File: src/rtl/fifo_pkg.sv
// Shared sizing defaults and Gray-code helpers
// for the async FIFO write side.
package fifo_pkg;

  localparam int DEF_ADDR_WIDTH = 7;
  localparam int DEF_DATA_WIDTH = 8;
  localparam int DEF_DEPTH = 2 ** DEF_ADDR_WIDTH;

  function automatic logic [31:0] bin2gray(
    input logic [31:0] b
  );
    return b ^ (b >> 1);
  endfunction

  function automatic logic [31:0] gray2bin(
    input logic [31:0] g
  );
    logic [31:0] b;
    b = g;
    for (int i = 1; i < 32; i++) begin
      b = b ^ (g >> i);
    end
    return b;
  endfunction

endpackage

File: src/rtl/fifo_write_arbiter_if.sv
// Two-requester valid/ready bundle feeding
// the FIFO write port.
interface fifo_write_arbiter_if
  import fifo_pkg::*;
#(
  parameter int DATA_WIDTH = DEF_DATA_WIDTH
);

  logic [1:0]            req_valid;
  logic [DATA_WIDTH-1:0] req_data0;
  logic [DATA_WIDTH-1:0] req_data1;
  logic [1:0]            req_ready;

  modport master (
    output req_valid,
    output req_data0,
    output req_data1,
    input  req_ready
  );

  modport slave (
    input  req_valid,
    input  req_data0,
    input  req_data1,
    output req_ready
  );

endinterface

File: src/rtl/rr_arb2.sv
// Two-way round-robin arbiter; the loser of
// a tie wins the next contested cycle.
module rr_arb2 (
  input  logic       clock_write,
  input  logic       write_reset,
  input  logic [1:0] req,
  input  logic       en,
  output logic [1:0] grant
);

  logic last_grant;

  // grant from requests and who won last
  always_comb begin
    grant = 2'b00;
    if (en) begin
      unique case (req)
        2'b01:   grant = 2'b01;
        2'b10:   grant = 2'b10;
        2'b11:   grant = last_grant ? 2'b01 : 2'b10;
        default: grant = 2'b00;
      endcase
    end
  end

  // remember the winner of each transfer
  always_ff @(posedge clock_write) begin
    if (write_reset) begin
      last_grant <= 1'b1;
    end else if (|grant) begin
      last_grant <= grant[1];
    end
  end

endmodule

File: src/rtl/fifo_write_arbiter.sv
// Write-side controller of the async FIFO:
// arbitration, RAM write, Gray pointer, flags.
module fifo_write_arbiter
  import fifo_pkg::*;
#(
  parameter int ADDR_WIDTH   = DEF_ADDR_WIDTH,
  parameter int DATA_WIDTH   = DEF_DATA_WIDTH,
  parameter int AFULL_MARGIN = 4
) (
  input  logic                  clock_write,
  input  logic                  write_reset,
  fifo_write_arbiter_if.slave   req,
  input  logic [ADDR_WIDTH:0]   sync_read_pointer,
  output logic                  mem_write_en,
  output logic [ADDR_WIDTH-1:0] mem_write_addr,
  output logic [DATA_WIDTH-1:0] mem_write_data,
  output logic [ADDR_WIDTH:0]   write_pointer,
  output logic                  full,
  output logic                  almost_full,
  output logic [ADDR_WIDTH:0]   fill_level
);

  localparam int PW = ADDR_WIDTH + 1;
  localparam int DEPTH = 2 ** ADDR_WIDTH;
  localparam logic [PW-1:0] AF_LEVEL =
    PW'(DEPTH - AFULL_MARGIN);

  logic [PW-1:0] wbin;
  logic [PW-1:0] wbin_next;
  logic [PW-1:0] gray_next;
  logic [PW-1:0] rbin;
  logic [PW-1:0] rgray_full;
  logic [PW-1:0] fill_next;
  logic [1:0]    grant;
  logic          arb_en;
  logic          full_next;
  logic          afull_next;

  assign arb_en = ~full & ~write_reset;

  rr_arb2 u_arb (
    .clock_write (clock_write),
    .write_reset (write_reset),
    .req         (req.req_valid),
    .en          (arb_en),
    .grant       (grant)
  );

  assign req.req_ready = grant;
  assign mem_write_en = |(req.req_valid & grant);
  assign mem_write_addr = wbin[ADDR_WIDTH-1:0];
  assign mem_write_data = grant[1] ? req.req_data1
                                   : req.req_data0;

  // next pointer and flags; full compares against
  // the read pointer with its top two Gray bits flipped
  always_comb begin
    wbin_next  = wbin + PW'(mem_write_en);
    gray_next  = PW'(bin2gray(32'(wbin_next)));
    rbin       = PW'(gray2bin(32'(sync_read_pointer)));
    rgray_full = {~sync_read_pointer[ADDR_WIDTH -: 2],
                  sync_read_pointer[ADDR_WIDTH-2:0]};
    full_next  = (gray_next == rgray_full);
    fill_next  = wbin_next - rbin;
    afull_next = (fill_next >= AF_LEVEL);
  end

  // pointer and flag registers
  always_ff @(posedge clock_write) begin
    if (write_reset) begin
      wbin          <= '0;
      write_pointer <= '0;
      full          <= 1'b0;
      almost_full   <= 1'b0;
      fill_level    <= '0;
    end else begin
      wbin          <= wbin_next;
      write_pointer <= gray_next;
      full          <= full_next;
      almost_full   <= afull_next;
      fill_level    <= fill_next;
    end
  end

endmodule

File: src/flat_wrapper.sv
// flat-port wrapper written by rule: the top's interface ports become plain ports
module fifo_write_arbiter_flat import fifo_pkg::*;
#(
  parameter int ADDR_WIDTH   = DEF_ADDR_WIDTH,
  parameter int DATA_WIDTH   = DEF_DATA_WIDTH,
  parameter int AFULL_MARGIN = 4
)
  (clock_write, write_reset, sync_read_pointer, mem_write_en, mem_write_addr, mem_write_data, write_pointer, full, almost_full, fill_level, req_req_valid, req_req_data0, req_req_data1, req_req_ready);
  fifo_write_arbiter_if #(.DATA_WIDTH(DATA_WIDTH)) req_i ();
  input  logic clock_write;
  input  logic write_reset;
  input  logic [ADDR_WIDTH:0] sync_read_pointer;
  output logic mem_write_en;
  output logic [ADDR_WIDTH-1:0] mem_write_addr;
  output logic [DATA_WIDTH-1:0] mem_write_data;
  output logic [ADDR_WIDTH:0] write_pointer;
  output logic full;
  output logic almost_full;
  output logic [ADDR_WIDTH:0] fill_level;
  input wire logic [$bits(req_i.req_valid)-1:0] req_req_valid;
  input wire logic [$bits(req_i.req_data0)-1:0] req_req_data0;
  input wire logic [$bits(req_i.req_data1)-1:0] req_req_data1;
  output wire logic [$bits(req_i.req_ready)-1:0] req_req_ready;
  assign req_i.req_valid = req_req_valid;
  assign req_i.req_data0 = req_req_data0;
  assign req_i.req_data1 = req_req_data1;
  assign req_req_ready = req_i.req_ready;
  fifo_write_arbiter #(.ADDR_WIDTH(ADDR_WIDTH), .DATA_WIDTH(DATA_WIDTH), .AFULL_MARGIN(AFULL_MARGIN)) u_core (.clock_write(clock_write), .write_reset(write_reset), .req(req_i), .sync_read_pointer(sync_read_pointer), .mem_write_en(mem_write_en), .mem_write_addr(mem_write_addr), .mem_write_data(mem_write_data), .write_pointer(write_pointer), .full(full), .almost_full(almost_full), .fill_level(fill_level));
endmodule
File: config.mk
export PLATFORM = ihp-sg13g2
export DESIGN_NAME = fifo_write_arbiter_flat
export DESIGN_NICKNAME = d
export VERILOG_FILES = /design/src/rtl/fifo_pkg.sv /design/src/rtl/fifo_write_arbiter_if.sv /design/src/rtl/rr_arb2.sv /design/src/rtl/fifo_write_arbiter.sv /design/src/flat_wrapper.sv
export SDC_FILE = /design/constraint.sdc
export NUM_CORES = 1
export LEC_CHECK = 0
export ABC_CLOCK_PERIOD_IN_PS = 4200
export BUFFER_PORTS_ARGS = -buffer_cell sg13g2_buf_2
export CAP_MARGIN = 5
export CORE_ASPECT_RATIO = 1.25
export CORE_MARGIN = 20
export CORE_UTILIZATION = 50
export DETAILED_ROUTE_END_ITERATION = 8
export PLACE_DENSITY_LB_ADDON = 0.15
export SYNTH_ARGS = -nofsm -noshare
export SYNTH_HDL_FRONTEND = slang
export SYNTH_SLANG_ARGS = --single-unit
File: constraint.sdc
create_clock -name clock_write -period 4.2 [get_ports clock_write]
set_input_delay 1.26 -clock clock_write [delete_from_list [all_inputs] [get_ports clock_write]]
set_output_delay 1.26 -clock clock_write [all_outputs]
set_load 0.02 [all_outputs]
# Yosys cells after proc, flatten, opt, wreduce, memory -nomap -nowiden
# Cells that the tools add are included.
# classes
muxes	4
n_reduce_logical	2
n_addsub	2
n_eq_ne	4
magnitude_cmp	1
bitwise_logic	13
# op_table
cell	n
$xor A8 B7 Y8	2
$add A8 B1 Y8	1
$eq A8 B8 Y1	1
$ge A8 B7 Y1 const B	1
$mux W8	1
$sub A8 B8 Y8	1
$xor A8 B1 Y8	1
$xor A8 B2 Y8	1
$xor A8 B3 Y8	1
$xor A8 B4 Y8	1
$xor A8 B5 Y8	1
$xor A8 B6 Y8	1
$pmux W2 S3	1
$eq A2 B2 Y1 const B	2
$mux W2	2
$reduce_or A2 Y1	2
$and A2 B2 Y2	1
$eq A2 B1 Y1 const B	1
$not A1 Y1	2
$not A2 Y2	1
$and A1 B1 Y1	1
# word_totals
out_inout_bits	36
in_bits	28
ff_bits	27

# Depth between registers and ports, before layout
# depth
depth_word	9
mapped_depth	14
depth_no_buf	11

# Cells and area by module
# A second synthesis with hierarchy kept.
# hier_totals
hier_cells	328
area_unflattened_um2	4336.2
# modules_own_cells
mod	seq_area_each_um2	area_per_inst_um2	cells_each	n_inst
fifo_write_arbiter	1224.7	4207.4	318	1
rr_arb2	49.0	128.8	10	1

# Worst setup path before layout
# Ideal clock, no wire load.
# synth_path
path_type	in2reg
start	input port sync_read_pointer[6]
end	register u_core.almost_full
setup_slack_ns	0.824
cell_stages	12
n_path_buf	1
arrival_time_ns	3.255
required_ns	4.080
path_cell_list	xor2_1 xnor2_1 xor2_1 xnor2_1 a221oi_1 o21ai_1 o21ai_1 buf_4 mux2_1 or2_1 or4_1 nand4_1
# synth_between
elab_chain_cells	9
# synth_rtl
item	line	rtl
from (decl)	flat_wrapper.sv:12	input logic [ADDR_WIDTH:0] sync_read_pointer;
$xor A8 B7 Y8	fifo_pkg.sv:21	b = b ^ (g >> i);
$xor A8 B6 Y8	fifo_pkg.sv:21	
$xor A8 B5 Y8	fifo_pkg.sv:21	
$xor A8 B4 Y8	fifo_pkg.sv:21	
$xor A8 B3 Y8	fifo_pkg.sv:21	
$xor A8 B2 Y8 *	fifo_pkg.sv:21	
$xor A8 B1 Y8 *	fifo_pkg.sv:21	
$sub A8 B8 Y8 *	fifo_write_arbiter.sv:64	fill_next = wbin_next - rbin;
$ge A8 B7 Y1 *	fifo_write_arbiter.sv:65	afull_next = (fill_next >= AF_LEVEL);
to (signal assigned)	fifo_write_arbiter.sv:80	almost_full <= afull_next;
to (decl)	fifo_write_arbiter.sv:19	output logic almost_full,
# Every way passes the cells marked *; elsewhere a longest branch is shown, timed or not.
# A chain may end at the register's enable or synchronous reset.

# Worst setup path in the final report
# layout_path
start	input port sync_read_pointer[7]
end	register u_core.almost_full
# layout_between
elab_chain_cells	9
# layout_rtl
item	line
$xor A8 B7 Y8	fifo_pkg.sv:21
$xor A8 B6 Y8	fifo_pkg.sv:21
$xor A8 B5 Y8	fifo_pkg.sv:21
$xor A8 B4 Y8	fifo_pkg.sv:21
$xor A8 B3 Y8	fifo_pkg.sv:21
$xor A8 B2 Y8	fifo_pkg.sv:21
$xor A8 B1 Y8 *	fifo_pkg.sv:21
$sub A8 B8 Y8 *	fifo_write_arbiter.sv:64
$ge A8 B7 Y1 *	fifo_write_arbiter.sv:65
# Marks and branches as above.

==> results.py <==
metrics = {
    "clock_network": {
        "clockBufferDepth": 2,
        "h-tree-depth": 2,
        "hold_buffers": 0,
        "clk_latency_ns": 0.20,
        "cts_tree": "built",
        "cts_inserted_buffers": 5,
        "post-cts-setup-buffers": 0,
        "postCtsResizedCells": 0,
        "root_buffer": "buf_4",
        "clock_sinks": 26,
        "path_clk_slew_ns": 0.05,
    },
    "yosys": {
        "syn-mean-instance-area_um2": 13.5,
        "yosys_warnings": 1,
        "yosysSeqAreaShare": 0.303,
        "yosys.area.top_type": "dfrbpq_1",
        "netlist.area_leader.share": 0.303,
        "synthFlopType": "dfrbpq_1",
        "yosys-top-cells-area": "dfrbpq_1 (30%), xnor2_1 (12%), nor2_1 (8.3%)",
        "synth_cell_types": 32,
        "synth_cells": 312,
        "syn_area_um2": 4200,
        "synth-seq-cells": 26,
    },
    "sta": {
        "rsz0062_at_grt": "false",
        "fin_skew_ns": 0.00697,
        "tns_ns": 0,
        "slew_headroom": 0.802,
        "setup-violations-final": 0,
        "hold_viol": 0,
        "timing.fmax_ghz": 0.274,
        "whs_ns": 0.384,
        "tightest_slew_ns": 0.495,
        "period_needed_ns": 3.65,
        "drv_slew": 0,
        "post-route-period-util": 0.869,
        "drv_fanout": 0,
    },
    "floorplanning": {
        "io_pins": 64,
        "tapCellCount": 0,
        "coreArea_um2": 8020,
        "die_x_um": 122,
        "floorplan.initialDensity": 0.524,
        "die_area_um2": 17400,
        "die_h_um": 142,
        "rows": 26,
    },
    "layout": {
        "multi_input_area_um2": 2630,
        "fillCellCount": 468,
        "antenna_cells": 0,
        "final_layout_size_suffix_gt1_frac": 0.176,
        "final_nets": 438,
        "register_area_um2": 1270,
        "layout_commonest_cell": "buf_2",
        "fin_util": 0.622,
        "post-route-cell-area_um2": 4990,
        "syn2layout_area_growth_pct": 18.8,
        "final_cell_mix": "buf_2 (63), nor2_1 (48), xnor2_1 (36)",
    },
    "worst_setup_path": {
        "path_max_fanout": 8,
        "critPathArrivalTime_ns": 3.71,
        "cp_slowest_cell": "a221oi_1",
        "path_cells": "buf_2, xor2_1, xnor2_1, xor2_1, xnor2_1, a221oi_1, o21ai_1, o21ai_1, buf_1, mux2_1, a21oi_2, or4_1, nand4_1",
        "required_ns": 4.27,
        "critPathMaxStageDelay_ns": 0.37,
        "cp.buffers_inverters": 2,
        "crit_path_end_kind": "flip-flop",
        "cp_top_family": "XOR/XNOR gates",
        "worst-setup-path-type": "input port to flip-flop",
        "worstSetupStartpointType": "input port",
    },
    "place": {
        "dpl-instance-area_um2": 4910,
        "io_buffers": 63,
        "hpwl_um": 7440,
        "gp_congestion": 0.469,
    },
    "detailed_routing": {
        "wl_metal3_um": 3770,
        "vias": 2360,
        "drc": 0,
        "wl_metal2_um": 4890,
        "drt_iter0_drc": 198,
        "routed_wl_um": 8970,
        "via_per_inst": 5.76,
        "top_layer": "Metal4",
        "dr.pass1.iters": 4,
        "ant_nets": 0,
        "wire_per_inst_um": 21.9,
        "wl_metal4_um": 312,
    },
    "hold_path": {
        "min_path_type": "flip-flop to flip-flop",
    },
    "global_routing": {
        "grt_overflow": 0,
        "grt_pass1_wl_um": 13600,
        "grt_pass1_vias": 2161,
        "antenna_found_initial": 0,
        "grt_max_degree": 9,
        "grtUsageTotal": 0.0705,
    },
    "run": {
        "maxCapViolations": 0,
    },
    "pwr": {
        "p_per_area_nw_per_um2": 130,
        "leakagePower_uw": 0.209,
        "ir_drop_uv": 1730,
    },
    "run_status": {
        "status": "finished, final reports clean",
    },
}
## routing by layer
layer	up-vias	GRT usage
Metal5	-	0
Metal4	0	0
Metal3	80	0.0991
Metal2	1031	0.193
Metal1	1249	-
## through the flow
stage | instances | power [µW] | setup slack, ns
2_1_floorplan | 337 | 499 | 0.824
3_3_place_gp | 403 | 545 | 0.490
3_5_place_dp | 403 | 550 | 0.366
4_1_cts | 410 | 655 | 0.568
5_1_grt | 410 | 682 | 0.354
6_report | 410 | 650 | 0.551
## final timing paths
path	depth (start not counted)	to	slack (ns)	from
worst min register to register	2	u_core.u_arb.last_grant$_SDFFE_PP1P_	0.38	u_core.u_arb.last_grant$_SDFFE_PP1P_
worst min-delay path	2	u_core.u_arb.last_grant$_SDFFE_PP1P_	0.38	u_core.u_arb.last_grant$_SDFFE_PP1P_
worst max register to register	13	u_core.almost_full$_SDFF_PP0_	1.71	u_core.wbin[1]$_SDFF_PP0_
worst max-delay path	13	u_core.almost_full$_SDFF_PP0_	0.55	sync_read_pointer[7]
## tightest hold or removal path, delay by kind of cell, from the launching register on
kind             cells  cell delay [ns]
AO/OA/AOI/OAI        1             0.09
flip-flops           1             0.21
AND/OR/NAND/NOR      1             0.06
## area by class of cell
type	count	area share
clock buffer	5	0.0145
clock inverter	2	0.00218
inverter	15	0.0164
multi-input combinational	251	0.527
sequential	26	0.255
tie	26	0.0378
timing repair buffer	85	0.146
## synthesized netlist by cell type (all sizes together) (6+ instances only)
cell type,n
nand3,11
o21ai,20
buf,19
xnor2,36
nor2b,7
a221oi,6
xor2,7
nand2,22
nand4,8
nor3,8
nand2b,9
nor2,50
a21oi,24
inv,15
dfrbpq,26
mux2,12
## sequential cells by signal, summed over array words and instances, names as in the netlist
| signal | cells |
|---|---|
| u_core.u_arb.last_grant | 1 |
| u_core.write_pointer | 7 |
| u_core.almost_full | 1 |
| u_core.full | 1 |
| u_core.fill_level | 8 |
| u_core.wbin | 8 |
## kinds of logic (layout without fill, tap and decap cells)
family	count (synthesis)	in the layout	synth area share
compound gates	56	56	0.133
mux	12	12	0.0518
buf+inv	34	107	0.0683
simple gates	140	140	0.293
xor+xnor	43	43	0.149
flops	26	26	0.303
other cells	1	26	0.00173
## report_power, final
part,total [µW],switching [µW],internal [µW]
Clock,104,58.0,45.6
Combinational,184,107,76.4
Sequential,362,3.96,358
No activity file was read; power rests on OpenSTA's default activity.
